This run uses the ASAP7 PDK with modified .lib files. The gates' delay, capacitance and power values were changed, so the results differ from those of the original ASAP7. The other PDK files (.lef, .gds, wire RC) are unchanged.

`src/rtl/reset_sequencer.sv`:
```
// Multi-domain reset sequencer: staged release after power-on or a debounced button,
// with per-domain debug hold and a last-reset-cause indication.

module reset_sequencer_dbg_lane #(
  parameter int StepCycles = 4
) (
  input  logic clk,
  input  logic rst_n,
  input  logic run_i,
  input  logic req_i,
  output logic ok_d_o
);
  localparam int SW = $clog2(StepCycles + 1);

  logic [SW-1:0] cnt_q, cnt_d;
  logic          ok_q,  ok_d;

  // A request holds the domain and restarts the countdown; release comes StepCycles edges after it drops.
  always_comb begin
    ok_d  = ok_q;
    cnt_d = cnt_q;
    if (!run_i || req_i) begin
      ok_d  = 1'b0;
      cnt_d = '0;
    end else if (!ok_q) begin
      if (cnt_q == SW'(StepCycles - 1)) begin
        ok_d  = 1'b1;
        cnt_d = '0;
      end else begin
        cnt_d = cnt_q + SW'(1);
      end
    end
  end

  always_ff @(posedge clk or negedge rst_n) begin
    if (!rst_n) begin
      ok_q  <= 1'b0;
      cnt_q <= '0;
    end else begin
      ok_q  <= ok_d;
      cnt_q <= cnt_d;
    end
  end

  assign ok_d_o = ok_d;
endmodule

module reset_sequencer #(
  parameter int Channels       = 3,
  parameter int PorCycles      = 16,
  parameter int StepCycles     = 4,
  parameter int DebounceCycles = 8
) (
  input  logic                clk,
  input  logic                rst_n,
  input  logic                sw_reset_req,
  input  logic [Channels-1:0] dbg_reset_req,
  output logic [Channels-1:0] rst_n_out,
  output logic                busy,
  output logic                por_done,
  output logic [1:0]          cause
);
  localparam int MaxCyc = (PorCycles > StepCycles) ? PorCycles : StepCycles;
  localparam int CW     = $clog2(MaxCyc + 1);
  localparam int DW     = $clog2(DebounceCycles + 1);

  localparam logic [1:0] ST_POR  = 2'd0;
  localparam logic [1:0] ST_HOLD = 2'd1;
  localparam logic [1:0] ST_REL  = 2'd2;
  localparam logic [1:0] ST_RUN  = 2'd3;

  logic [1:0] rst_sync_q, sw_sync_q;
  logic       run, sw_s;

  always_ff @(posedge clk or negedge rst_n) begin
    if (!rst_n) begin
      rst_sync_q <= '0;
      sw_sync_q  <= '0;
    end else begin
      rst_sync_q <= {rst_sync_q[0], 1'b1};
      sw_sync_q  <= {sw_sync_q[0], sw_reset_req};
    end
  end

  assign run  = rst_sync_q[1];
  assign sw_s = sw_sync_q[1];

  // Button debounce: one trigger per press, re-armed only by a low sample.
  logic [DW-1:0] db_cnt_q, db_cnt_d;
  logic          armed_q, armed_d, trig_q, trig_d;

  always_comb begin
    db_cnt_d = db_cnt_q;
    armed_d  = armed_q;
    trig_d   = 1'b0;
    if (!run) begin
      db_cnt_d = '0;
      armed_d  = 1'b0;
    end else if (!sw_s) begin
      db_cnt_d = '0;
      armed_d  = 1'b1;
    end else if (armed_q) begin
      if (db_cnt_q == DW'(DebounceCycles - 1)) begin
        trig_d   = 1'b1;
        armed_d  = 1'b0;
        db_cnt_d = '0;
      end else begin
        db_cnt_d = db_cnt_q + DW'(1);
      end
    end
  end

  logic [Channels-1:0] dbg_ok_d;

  for (genvar i = 0; i < Channels; i++) begin : g_lane
    reset_sequencer_dbg_lane #(.StepCycles(StepCycles)) u_lane (
      .clk    (clk),
      .rst_n  (rst_n),
      .run_i  (run),
      .req_i  (dbg_reset_req[i]),
      .ok_d_o (dbg_ok_d[i])
    );
  end

  logic [1:0]          state_q, state_d, cause_q, cause_d;
  logic [CW-1:0]       cnt_q, cnt_d;
  logic [Channels-1:0] seq_q, seq_d, seq_adv, out_q, out_d;
  logic                por_done_q, por_done_d;

  assign seq_adv = (seq_q << 1) | Channels'(1);

  always_comb begin
    state_d    = state_q;
    cnt_d      = cnt_q;
    seq_d      = seq_q;
    cause_d    = cause_q;
    por_done_d = por_done_q;
    if (!run) begin
      state_d = ST_POR;
      cnt_d   = '0;
      seq_d   = '0;
    end else if (trig_q && state_q != ST_HOLD) begin
      state_d = ST_HOLD;
      cnt_d   = '0;
      seq_d   = '0;
      cause_d = 2'b01;
    end else begin
      case (state_q)
        ST_POR, ST_HOLD, ST_REL: begin
          if (cnt_q == ((state_q == ST_REL) ? CW'(StepCycles - 1) : CW'(PorCycles - 1))) begin
            cnt_d   = '0;
            seq_d   = seq_adv;
            state_d = ST_REL;
            if (seq_adv[Channels-1]) begin
              state_d    = ST_RUN;
              por_done_d = 1'b1;
            end
          end else begin
            cnt_d = cnt_q + CW'(1);
          end
        end
        default: ;
      endcase
    end
  end

  // Registered from next-state values so the pins change exactly at the deciding edge.
  assign out_d = seq_d & dbg_ok_d;

  always_ff @(posedge clk or negedge rst_n) begin
    if (!rst_n) begin
      state_q    <= ST_POR;
      cnt_q      <= '0;
      seq_q      <= '0;
      cause_q    <= 2'b00;
      por_done_q <= 1'b0;
      out_q      <= '0;
      db_cnt_q   <= '0;
      armed_q    <= 1'b0;
      trig_q     <= 1'b0;
    end else begin
      state_q    <= state_d;
      cnt_q      <= cnt_d;
      seq_q      <= seq_d;
      cause_q    <= cause_d;
      por_done_q <= por_done_d;
      out_q      <= out_d;
      db_cnt_q   <= db_cnt_d;
      armed_q    <= armed_d;
      trig_q     <= trig_d;
    end
  end

  assign rst_n_out = out_q;
  assign busy      = (state_q != ST_RUN);
  assign por_done  = por_done_q;
  assign cause     = cause_q;
endmodule

```
`config.mk`:
```
export PLATFORM = asap7
export DESIGN_NAME = reset_sequencer
export DESIGN_NICKNAME = d
export VERILOG_FILES = /design/src/rtl/reset_sequencer.sv
export SDC_FILE = /design/constraint.sdc
export NUM_CORES = 1
export LEC_CHECK = 0
export BUFFER_PORTS_ARGS = -buffer_cell BUFx2_ASAP7_75t_R
export CORE_ASPECT_RATIO = 0.7
export CORE_UTILIZATION = 30
export CORNER = TC
export DETAILED_ROUTE_END_ITERATION = 12
export PLACE_DENSITY_LB_ADDON = 0.05
export SKIP_LAST_GASP = 1
export SYNTH_ARGS = -nofsm -noshare
export SYNTH_HDL_FRONTEND = slang
export SYNTH_SLANG_ARGS = --single-unit
export TC_NLDM_LIB_FILES = /design/modified/asap7sc7p5t_AO_RVT_TT_nldm_211120.lib /design/modified/asap7sc7p5t_INVBUF_RVT_TT_nldm_220122.lib /design/modified/asap7sc7p5t_OA_RVT_TT_nldm_211120.lib /design/modified/asap7sc7p5t_SIMPLE_RVT_TT_nldm_211120.lib /design/modified/asap7sc7p5t_SEQ_RVT_TT_nldm_220123.lib
```
`constraint.sdc`:
```
# times in ps, capacitances in fF
create_clock -name clk -period 140 [get_ports clk]
set_input_delay 14 -clock clk [delete_from_list [all_inputs] [get_ports clk]]
set_output_delay 14 -clock clk [all_outputs]
set_load 3 [all_outputs]
```
`asap7_excerpts/config.mk`:
```
# Some lines of asap7/config.mk
# The design's config.mk overrides what is set with ?=.
export DONT_USE_CELLS          = *x1p*_ASAP7* *xp*_ASAP7*
export DONT_USE_CELLS          += SDF* ICG*
export PLACE_DENSITY ?= 0.60
export MIN_ROUTING_LAYER       ?= M2
export MIN_CLK_ROUTING_LAYER   ?= M4
export MAX_ROUTING_LAYER       ?= M7
```
`asap7_excerpts/tech.lef`:
```
# Some lines of asap7/lef/asap7_tech_1x_201209.lef
LAYER M1
  TYPE ROUTING ;
  DIRECTION VERTICAL ;
  PITCH 0.036 ;
  WIDTH 0.018 ;
END M1
LAYER M2
  TYPE ROUTING ;
  DIRECTION HORIZONTAL ;
  WIDTH 0.018 ;
  PITCH 0.045 0.036 ;
END M2
LAYER M3
  TYPE ROUTING ;
  DIRECTION VERTICAL ;
  PITCH 0.036 ;
  WIDTH 0.018 ;
END M3
LAYER M4
  TYPE ROUTING ;
  DIRECTION HORIZONTAL ;
  PITCH 0.048 ;
  WIDTH 0.024 ;
END M4
LAYER M5
  TYPE ROUTING ;
  DIRECTION VERTICAL ;
  PITCH 0.048 ;
  WIDTH 0.024 ;
END M5
LAYER M6
  TYPE ROUTING ;
  DIRECTION HORIZONTAL ;
  PITCH 0.064 ;
  WIDTH 0.032 ;
END M6
LAYER M7
  TYPE ROUTING ;
  DIRECTION VERTICAL ;
  PITCH 0.064 ;
  WIDTH 0.032 ;
  TYPE ROUTING ;
  DIRECTION VERTICAL ;
END M7
# Some lines of asap7/lef/asap7sc7p5t_28_R_1x_220121a.lef
SITE asap7sc7p5t
  CLASS CORE ;
  SIZE 0.054 BY 0.270 ;
END asap7sc7p5t
```
`asap7_excerpts/setRC.tcl`:
```
# Some lines of asap7/setRC.tcl
# Resistance in kohm and capacitance in fF, per um of wire. Final timing uses extracted values instead.
set_layer_rc -layer M2 -resistance 4.62311E-02 -capacitance 1.84542E-01
set_layer_rc -layer M3 -resistance 3.63251E-02 -capacitance 1.53955E-01
set_layer_rc -layer M4 -resistance 2.03083E-02 -capacitance 1.89434E-01
set_layer_rc -layer M5 -resistance 1.93005E-02 -capacitance 1.71593E-01
set_layer_rc -layer M6 -resistance 1.18619E-02 -capacitance 1.76146E-01
set_layer_rc -layer M7 -resistance 1.25311E-02 -capacitance 1.47030E-01
set_wire_rc -signal -resistance 3.23151E-02 -capacitance 1.73323E-01
set_wire_rc -clock -resistance 5.13971E-02 -capacitance 1.44549E-01
```
`asap7_excerpts/modified/cells.lib`:
```
/* Modified .lib (not the original ASAP7 values) */
/* An excerpt, not the whole library; the values are the modified ones that the flow read. Cells:
   for some kinds of gate, the type with the most instances after synthesis. It also covers part of
   the worst setup path after layout. Delay tables are given for some arcs of that path, cut to the
   rows and columns near its slews and loads. The other tables are samples, cut to their first index
   points. All files have the units and conditions of the first. Other cells, attributes and tables
   are omitted. */
/* /design/modified/asap7sc7p5t_AO_RVT_TT_nldm_211120.lib (modified) */
library (asap7sc7p5t_AO_RVT_TT_nldm_211120) {
  delay_model : table_lookup;
  capacitive_load_unit (1,ff);
  leakage_power_unit : "1pW";
  time_unit : "1ps";
  voltage_unit : "1V";
  nom_voltage : 0.7;
  lu_table_template (delay_template_7x7_x1) {
    variable_1 : input_net_transition;
    variable_2 : total_output_net_capacitance;
  }
  cell (AO21x1_ASAP7_75t_R) {
    area : 0.08748;
    leakage_power () {
      value : 311.826;
    }
    pin (Y) {
      direction : output;
      function : "(A1 * A2) + (B)";
    }
    pin (A1) {
      direction : input;
      capacitance : 0.45038;
    }
    pin (A2) {
      direction : input;
      capacitance : 0.461716;
    }
    pin (B) {
      direction : input;
      capacitance : 0.462297;
    }
  }
  cell (AOI21x1_ASAP7_75t_R) {
    area : 0.11664;
    pin (Y) {
      direction : output;
      function : "(!A1 * !B) + (!A2 * !B)";
      timing () {
        related_pin : "A1";
        timing_sense : negative_unate;
        timing_type : combinational;
        cell_rise (delay_template_7x7_x1) {
          index_1 ("5, 10, 20");
          index_2 ("0.36, 0.72, 1.44");
          values ( \
            "5.83903, 6.93101, 9.02921", \
            "6.7303, 7.81192, 9.92268", \
            "8.06013, 9.3622, 11.7078" \
          );
        }
      }
    }
    pin (A1) {
      direction : input;
      capacitance : 0.901141;
    }
    pin (A2) {
      direction : input;
      capacitance : 0.780264;
    }
    pin (B) {
      direction : input;
      capacitance : 0.91884;
    }
  }
}
/* /design/modified/asap7sc7p5t_INVBUF_RVT_TT_nldm_220122.lib (modified) */
library (asap7sc7p5t_INVBUF_RVT_TT_nldm_211120) {
  lu_table_template (delay_template_7x7_x1) {
    variable_1 : input_net_transition;
    variable_2 : total_output_net_capacitance;
  }
  cell (BUFx3_ASAP7_75t_R) {
    area : 0.08748;
    pin (Y) {
      direction : output;
      function : "A";
      timing () {
        related_pin : "A";
        timing_sense : positive_unate;
        timing_type : combinational;
        cell_fall (delay_template_7x7_x1) {
          index_1 ("10, 20, 40");
          index_2 ("1.44, 2.88, 5.76");
          values ( \
            "9.53311, 10.6945, 12.6483", \
            "11.4517, 12.6029, 14.5459", \
            "14.6789, 15.89, 17.8973" \
          );
        }
      }
    }
    pin (A) {
      direction : input;
      capacitance : 0.497376;
    }
  }
  cell (BUFx6f_ASAP7_75t_R) {
    area : 0.1458;
    leakage_power () {
      value : 638.464;
    }
    pin (Y) {
      direction : output;
      function : "A";
    }
    pin (A) {
      direction : input;
      capacitance : 0.950267;
    }
  }
  cell (INVx1_ASAP7_75t_R) {
    area : 0.04374;
    leakage_power () {
      value : 80.3193;
    }
    pin (Y) {
      direction : output;
      function : "!A";
      timing () {
        related_pin : "A";
        timing_sense : negative_unate;
        timing_type : combinational;
        cell_rise (delay_template_7x7_x1) {
          index_1 ("5, 10, 20");
          index_2 ("0.72, 1.44, 2.88");
          values ( \
            "6.42365, 9.15236, 14.4852", \
            "8.0904, 10.8028, 16.101", \
            "10.7817, 14.1998, 19.6831" \
          );
        }
      }
    }
    pin (A) {
      direction : input;
      capacitance : 0.508341;
    }
  }
}
/* /design/modified/asap7sc7p5t_OA_RVT_TT_nldm_211120.lib (modified) */
library (asap7sc7p5t_OA_RVT_TT_nldm_211120) {
  lu_table_template (delay_template_7x7_x1) {
    variable_1 : input_net_transition;
    variable_2 : total_output_net_capacitance;
  }
  power_lut_template (power_template_7x7_x1) {
    variable_1 : input_transition_time;
    variable_2 : total_output_net_capacitance;
  }
  cell (OA211x2_ASAP7_75t_R) {
    area : 0.11664;
    leakage_power () {
      value : 316.892;
    }
    pin (Y) {
      direction : output;
      function : "(A1 * B * C) + (A2 * B * C)";
      timing () {
        related_pin : "A2";
        timing_sense : positive_unate;
        timing_type : combinational;
        cell_rise (delay_template_7x7_x1) {
          index_1 ("5, 10, 20, 40");
          index_2 ("1.44, 2.88");
          values ( \
            "18.7027, 21.7166", \
            "19.6688, 22.6894", \
            "21.8931, 24.9364", \
            "25.994, 28.9965" \
          );
        }
      }
      internal_power () {
        related_pin : "C";
        when : "(!A1 * A2 * B)";
        rise_power (power_template_7x7_x1) {
          index_1 ("5, 10, 20");
          index_2 ("1.44, 2.88");
          values ( \
            "0.184276, 0.190328", \
            "0.182345, 0.188535", \
            "0.180971, 0.186685" \
          );
        }
      }
    }
    pin (A1) {
      direction : input;
      capacitance : 0.556425;
    }
    pin (A2) {
      direction : input;
      capacitance : 0.589275;
    }
    pin (B) {
      direction : input;
      capacitance : 0.448946;
    }
    pin (C) {
      direction : input;
      capacitance : 0.461078;
    }
  }
  cell (OA31x2_ASAP7_75t_R) {
    area : 0.2187;
    pin (Y) {
      direction : output;
      function : "(A1 * B1) + (A2 * B1) + (A3 * B1)";
      timing () {
        related_pin : "A3";
        timing_sense : positive_unate;
        timing_type : combinational;
        cell_fall (delay_template_7x7_x1) {
          index_1 ("10, 20");
          index_2 ("2.88, 5.76");
          values ( \
            "20.7857, 25.0325", \
            "22.8506, 27.1001" \
          );
        }
      }
    }
    pin (A1) {
      direction : input;
      capacitance : 1.0052;
    }
    pin (A2) {
      direction : input;
      capacitance : 1.0104;
    }
    pin (A3) {
      direction : input;
      capacitance : 1.21255;
    }
    pin (B1) {
      direction : input;
      capacitance : 0.572052;
    }
  }
}
/* /design/modified/asap7sc7p5t_SIMPLE_RVT_TT_nldm_211120.lib (modified) */
library (asap7sc7p5t_SIMPLE_RVT_TT_nldm_211120) {
  lu_table_template (delay_template_7x7_x1) {
    variable_1 : input_net_transition;
    variable_2 : total_output_net_capacitance;
  }
  power_lut_template (power_template_7x7_x1) {
    variable_1 : input_transition_time;
    variable_2 : total_output_net_capacitance;
  }
  cell (AND3x1_ASAP7_75t_R) {
    area : 0.08748;
    leakage_power () {
      value : 170.284;
    }
    pin (Y) {
      direction : output;
      function : "(A * B * C)";
      timing () {
        related_pin : "A";
        timing_sense : positive_unate;
        timing_type : combinational;
        cell_rise (delay_template_7x7_x1) {
          index_1 ("5, 10");
          index_2 ("0.72, 1.44, 2.88");
          values ( \
            "14.8942, 17.4662, 21.8649", \
            "15.7753, 18.3795, 22.7276" \
          );
        }
      }
      internal_power () {
        related_pin : "C";
        rise_power (power_template_7x7_x1) {
          index_1 ("5, 10");
          index_2 ("0.72, 1.44");
          values ( \
            "0.108649, 0.113389", \
            "0.105076, 0.109599" \
          );
        }
      }
    }
    pin (A) {
      direction : input;
      capacitance : 0.483599;
    }
    pin (B) {
      direction : input;
      capacitance : 0.453472;
    }
    pin (C) {
      direction : input;
      capacitance : 0.452878;
    }
  }
  cell (NAND2x1_ASAP7_75t_R) {
    area : 0.08748;
    leakage_power () {
      value : 182.471;
    }
    pin (Y) {
      direction : output;
      function : "(!A) + (!B)";
      timing () {
        related_pin : "A";
        timing_sense : negative_unate;
        timing_type : combinational;
        cell_rise (delay_template_7x7_x1) {
          index_1 ("5, 10");
          index_2 ("0.72, 1.44, 2.88");
          values ( \
            "6.74512, 8.67185, 12.4298", \
            "7.86013, 9.8501, 13.5955" \
          );
        }
      }
    }
    pin (A) {
      direction : input;
      capacitance : 1.02979;
    }
    pin (B) {
      direction : input;
      capacitance : 1.02994;
    }
  }
  cell (NOR2x1_ASAP7_75t_R) {
    area : 0.08748;
    leakage_power () {
      value : 210.901;
    }
    pin (Y) {
      direction : output;
      function : "(!A * !B)";
      timing () {
        related_pin : "A";
        timing_sense : negative_unate;
        timing_type : combinational;
        cell_rise (delay_template_7x7_x1) {
          index_1 ("5, 10");
          index_2 ("0.72, 1.44");
          values ( \
            "4.74803, 6.18335", \
            "5.51725, 6.9639" \
          );
        }
      }
    }
    pin (A) {
      direction : input;
      capacitance : 0.971319;
    }
    pin (B) {
      direction : input;
      capacitance : 0.986665;
    }
  }
  cell (OR2x2_ASAP7_75t_R) {
    area : 0.08748;
    leakage_power () {
      value : 286.855;
    }
    pin (Y) {
      direction : output;
      function : "(A) + (B)";
      timing () {
        related_pin : "B";
        timing_sense : positive_unate;
        timing_type : combinational;
        cell_fall (delay_template_7x7_x1) {
          index_1 ("20, 40, 80");
          index_2 ("1.44, 2.88");
          values ( \
            "22.1306, 24.9043", \
            "26.9455, 29.7609", \
            "33.7406, 36.6817" \
          );
        }
      }
    }
    pin (A) {
      direction : input;
      capacitance : 0.521919;
    }
    pin (B) {
      direction : input;
      capacitance : 0.536387;
    }
  }
  cell (TIEHIx1_ASAP7_75t_R) {
    area : 0.04374;
    leakage_power () {
      value : 1.06097;
    }
    pin (H) {
      direction : output;
      function : "1";
    }
  }
  cell (XNOR2x2_ASAP7_75t_R) {
    area : 0.16038;
    leakage_power () {
      value : 491.997;
    }
    pin (Y) {
      direction : output;
      function : "(A * B) + (!A * !B)";
      timing () {
        related_pin : "A";
        timing_sense : positive_unate;
        timing_type : combinational;
        when : "B";
        cell_rise (delay_template_7x7_x1) {
          index_1 ("5, 10");
          index_2 ("1.44, 2.88, 5.76");
          values ( \
            "18.0987, 21.1532, 26.3985", \
            "19.053, 22.107, 27.3535" \
          );
        }
      }
    }
    pin (A) {
      direction : input;
      capacitance : 1.10883;
    }
    pin (B) {
      direction : input;
      capacitance : 1.072;
    }
  }
}
/* /design/modified/asap7sc7p5t_SEQ_RVT_TT_nldm_220123.lib (modified) */
library (asap7sc7p5t_SEQ_RVT_TT_nldm_220123) {
  lu_table_template (delay_template_7x7) {
    variable_1 : input_net_transition;
    variable_2 : total_output_net_capacitance;
  }
  power_lut_template (passive_power_template_7x1) {
    variable_1 : input_transition_time;
  }
  cell (DFFASRHQNx1_ASAP7_75t_R) {
    area : 0.37908;
    leakage_power () {
      value : 438.604;
    }
    pin (QN) {
      direction : output;
      function : "IQN";
      timing () {
        related_pin : "CLK";
        timing_sense : non_unate;
        timing_type : rising_edge;
        cell_fall (delay_template_7x7) {
          index_1 ("10, 20");
          index_2 ("0.72, 1.44, 2.88, 5.76");
          values ( \
            "38.3597, 42.4991, 48.9512, 58.4859", \
            "40.7435, 44.884, 51.3374, 60.8738" \
          );
        }
      }
    }
    pin (CLK) {
      direction : input;
      capacitance : 0.398093;
      internal_power () {
        when : "(!D * !RESETN * !SETN * !QN)";
        rise_power (passive_power_template_7x1) {
          index_1 ("5, 10");
          values ( \
            "0.237642, 0.235056" \
          );
        }
      }
    }
    pin (D) {
      direction : input;
      capacitance : 0.483044;
    }
    pin (RESETN) {
      direction : input;
      capacitance : 0.636219;
    }
    pin (SETN) {
      direction : input;
      capacitance : 0.928327;
    }
    ff (IQN,IQNN) {
      clear : "!SETN";
      clocked_on : "CLK";
      next_state : "!D";
      preset : "!RESETN";
    }
  }
}
```
The following results are with the modified .lib, not the original.
Use of the excerpt's cells after synthesis
{"lib_cell": "DFFASRHQNx1", "n": 37, "total_area_um2": 14.026}
{"lib_cell": "INVx1", "n": 25, "total_area_um2": 1.094}
{"lib_cell": "AND3x1", "n": 14, "total_area_um2": 1.225}
{"lib_cell": "OA211x2", "n": 10, "total_area_um2": 1.166}
{"lib_cell": "NAND2x1", "n": 9, "total_area_um2": 0.787}
{"lib_cell": "AO21x1", "n": 8, "total_area_um2": 0.700}
{"lib_cell": "NOR2x1", "n": 8, "total_area_um2": 0.700}
{"lib_cell": "OR2x2", "n": 5, "total_area_um2": 0.437}
{"lib_cell": "BUFx6f", "n": 4, "total_area_um2": 0.583}
{"lib_cell": "XNOR2x2", "n": 2, "total_area_um2": 0.321}
{"lib_cell": "AOI21x1", "n": 2, "total_area_um2": 0.233}
{"lib_cell": "OA31x2", "n": 1, "total_area_um2": 0.219}
{"lib_cell": "TIEHIx1", "n": 1, "total_area_um2": 0.044}
{"lib_cell": "types not in the excerpt (15)", "n": 33, "total_area_um2": 4.053}
{"lib_cell": "all cells", "n": 159, "total_area_um2": 25.588}

Slew, load and delay along the final worst setup path
With extracted wires. A load is pins plus wire; the timer also models wire resistance, so a delay can differ from the table's value at that load.
{"block": "layout_path_start", "kind": "register to register", "launch_clk_at_ps": 27.4}
{"lib_cell": "DFFASRHQNx1", "arc": "CLK->QN", "edges": "rise->fall", "wire_delay_in_ps": 0.0, "input_transition_ps": 11.7, "fanout": 3, "load_fF": 1.73, "arc_delay_ps": 44.2, "out_arrival_ps": 71.6}
{"lib_cell": "OR2x2", "arc": "B->Y", "edges": "fall->fall", "wire_delay_in_ps": 0.2, "input_transition_ps": 21.5, "fanout": 3, "load_fF": 2.87, "arc_delay_ps": 25.1, "out_arrival_ps": 96.9}
{"lib_cell": "OA31x2", "arc": "A3->Y", "edges": "fall->fall", "wire_delay_in_ps": 0.3, "input_transition_ps": 13.2, "fanout": 5, "load_fF": 4.62, "arc_delay_ps": 23.8, "out_arrival_ps": 120.9}
{"lib_cell": "BUFx3", "arc": "A->Y", "edges": "fall->fall", "wire_delay_in_ps": 0.4, "input_transition_ps": 18.6, "fanout": 1, "load_fF": 0.93, "arc_delay_ps": 10.8, "out_arrival_ps": 132.0}
{"lib_cell": "AOI21x1", "arc": "A1->Y", "edges": "fall->rise", "wire_delay_in_ps": 0.1, "input_transition_ps": 3.7, "fanout": 1, "load_fF": 0.65, "arc_delay_ps": 6.5, "out_arrival_ps": 138.6}
{"lib_cell": "OA211x2", "arc": "A2->Y", "edges": "rise->rise", "wire_delay_in_ps": 0.0, "input_transition_ps": 11.9, "fanout": 1, "load_fF": 0.54, "arc_delay_ps": 18.2, "out_arrival_ps": 156.8}
{"block": "layout_capture", "t_arrival_ps": 156.8, "required_ps": 154.9, "setup_slack_ps": -1.9}

The following results are with the modified .lib, not the original.
==> flow_summary.yaml <==
global_routing:
  first_global_vias: 1491
  grt_max_degree: 38
  grt_usage_pct: 4.48
  grt_pass1_wl_microns: 712
  overflow: 0
sta:
  period_share_pct: 101
  fmaxAchievable_ghz: 7.05
  slew_viol_final: 0
  skew_ps: 2.02
  setup_viol: 4
  finalWorstSetupSlack_ps: -1.91
  hold_violations: 0
  tightest_slew_ps: 80.0
  rsz0062_at_grt: "true"
  finalCriticalPeriod_ps: 142
  slew_headroom_pct: 75.0
clocking:
  cts_sinks: 37
  htree_num_levels: 2
  cts_tree: "done"
  clockBufferDepth: 2
  cts_made_buffers: 5
  cts_root_buf: "BUFx4"
  path_clk_slew_ps: 12
  clkLatencyLatePin_ps: 28
logic_synthesis:
  avgSynthCellArea_sq_um: 0.161
  synth.distinct_cells: 28
  seq_area_frac_synth_pct: 54.8
  ys_ff_latch: 37
  syn_inst: 159
  synth_area_leaders: "DFFASRHQNx1, AND3x1, OA211x2, INVx1, NAND2x1"
  synth_warnings: 1
  synth_area_sq_um: 25.6
  yosys.area.top_type: "DFFASRHQNx1"
  netlist.area_leader.share_pct: 54.8
critical_path:
  required_ps: 155
  critical_path_arrival_ps: 157
  worst_setup_path_end_kind: "register"
  r2r_slack_ps: -2
  worst_setup_path_start_kind: "register"
  r2r_cells: 5
  critPathMaxFanout: 5
  max_stage_delay_ps: 44
  rr_endpoint: "cnt_q[4]"
  worst_path_max_delay_cell: "DFFASRHQNx1"
  path_class: "register to register"
  path_cells: "OR2x2 -> OA31x2 -> BUFx3 -> AOI21x1 -> OA211x2"
  timing.rr.start: "state_q[0]"
layout:
  fin_area_sq_um: 32.0
  diodes: 0
  drive_gt1_share_pct: 35.7
  nets: 240
  post-route-util_pct: 38.6
  area_delta_synth_final_pct: 25.0
  final_common_cell: "TIEHIx1"
  nFillCells: 423
  final_cell_mix: "TIEHIx1, DFFASRHQNx1, INVx1"
  finalNonFillerCells: 291
route:
  via_count: 1610
  wire_per_inst_microns: 1.48
  first_pass_iters: 2
  ant_nets: 0
  via_per_inst: 5.53
  remaining_drc_errors: 0
  totalWireLength_microns: 432
  drt-initial-drc-count: 33
min_path:
  min_path_cells: 3
  worstHoldStart: "dbg_reset_req[2]"
  hold_path_class: "input pin to register"
  min_to: "g_lane[2].u_lane.cnt_q[1]"
job:
  cap_violations: 0
die:
  die_area_sq_um: 127
  initial_core_util_pct: 30.9
  die_h_microns: 9.73
  die-width_microns: 13.0
  fp.coreArea_sq_um: 82.9
  rows: 28
  pin_count: 13
placed_design:
  placed_cells: 275
  place_area_sq_um: 30.5
  dp_hpwl_microns: 313
  io_buffers: 11
  gp_congestion: 0.503
power_and_ir_drop:
  power_uw: 461
  p_per_area_mw_per_mm2: 14400
  max-vdd-ir-drop_mv: 4.79
  p_leak_uw: 0.0405
outcome:
  status: "finished, violations left"
  violations: "negative setup slack"
==> metal layers <==
metal  GRT usage [%]  vias to the layer above  wire length [microns]
M6                 0                        0                      0
M5              1.51                        0                     10
M2              11.2                      915                    202
M1                 -                      622                      -
M7                 0                        -                      0
M4              1.79                       13                     28
M3              7.64                       60                    190
==> cells in the mapped netlist (all sizes together) <==
cell type and count:
XOR2 2, NAND3 1, AND3 15, OR2 5
AOI21 2, XNOR2 3, DFFASRHQN 37, INV 25
AND2 10, AND4 1, TIELO 1, OA31 1
OA21 2, TIEHI 1, AOI211 1, AO21 8
OA211 10, NAND2 9, AO31 3, OR3 4
NOR2 8, OR4 2, OAI21 2, BUF 6
==> power breakdown <==
part	leakage [uW]	switching, uW	total, uW	internal, uW
clock network	0.00143	100	222	122
registers	0.00835	5.51	181	175
logic	0.0307	29.8	58.6	28.8
==> flip-flops by register name (all words and copies together), names as in the netlist <==
| name | cells |
|---|---|
| cause | 1 |
| rst_sync_q | 2 |
| cnt_q | 5 |
| g_lane.u_lane.ok_q | 3 |
| armed_q | 1 |
| g_lane.u_lane.cnt_q | 9 |
| por_done | 1 |
| state_q | 2 |
| seq_q | 3 |
| rst_n_out | 3 |
| db_cnt_q | 4 |
| trig_q | 1 |
| sw_sync_q | 2 |
==> metrics by stage <==
stage	TNS, ps	hold WS [ps]	setup WS [ps]
4_1_cts	-6.01	0.569	-2.44
5_1_grt	-22.5	0.535	-6.36
3_5_place_dp	-1.69	14.7	-1.57
6_report	-3.92	0.946	-1.91
2_1_floorplan	-15.2	-1.03	-5.85
3_3_place_gp	0	14.6	0.896
==> critical path, delay by kind of cell (launching register included) <==
family | cells | cell delay (ps)
AOI/OAI and AO/OA | 3 | 48
buffers and inverters | 1 | 11
and+or+nand+nor | 1 | 25
DFF | 1 | 44
==> worst max-delay path by stage <==
stage                     from        to  slack, ps  cells after the start
floorplan           state_q[0]  cnt_q[3]         -6                      5
global placement    state_q[0]  cnt_q[4]        0.9                      5
detailed placement  state_q[0]  cnt_q[4]         -2                      5
CTS                 state_q[0]  cnt_q[4]         -2                      5
global route        state_q[0]  cnt_q[4]         -6                      5
finish              state_q[0]  cnt_q[4]         -2                      5
==> final cells by class <==
type,instances,area (sq um),area share (%)
multi-input combinational,89,9.65,30.2
timing repair buffer,37,3.06,9.57
clock inverter,2,0.160,0.501
clock buffer,6,0.627,1.96
sequential,37,14.0,43.8
inverter,25,1.12,3.51
tap,56,1.63,5.10
tie,39,1.71,5.33
==> timing repair <==
| action | in CTS | in global routing |
|---|---|---|
| gates cloned | 0 | 0 |
| hold endpoints to repair | 21 | 0 |
| gates resized for setup | 0 | 2 |
| pin swaps | 5 | 3 |
| hold buffers | 5 | 0 |
| setup buffers | 0 | 3 |
| setup endpoints to repair | 3 | 7 |
==> cell families after synthesis <==
kind of cell	synth area share [%]
flip-flops	54.8
other	0.342
AND/OR/NAND/NOR	20.3
buffers and inverters	7.12
AO/OA/AOI/OAI	14.2
XOR/XNOR	3.19
(Power assumes the default switching activity.)
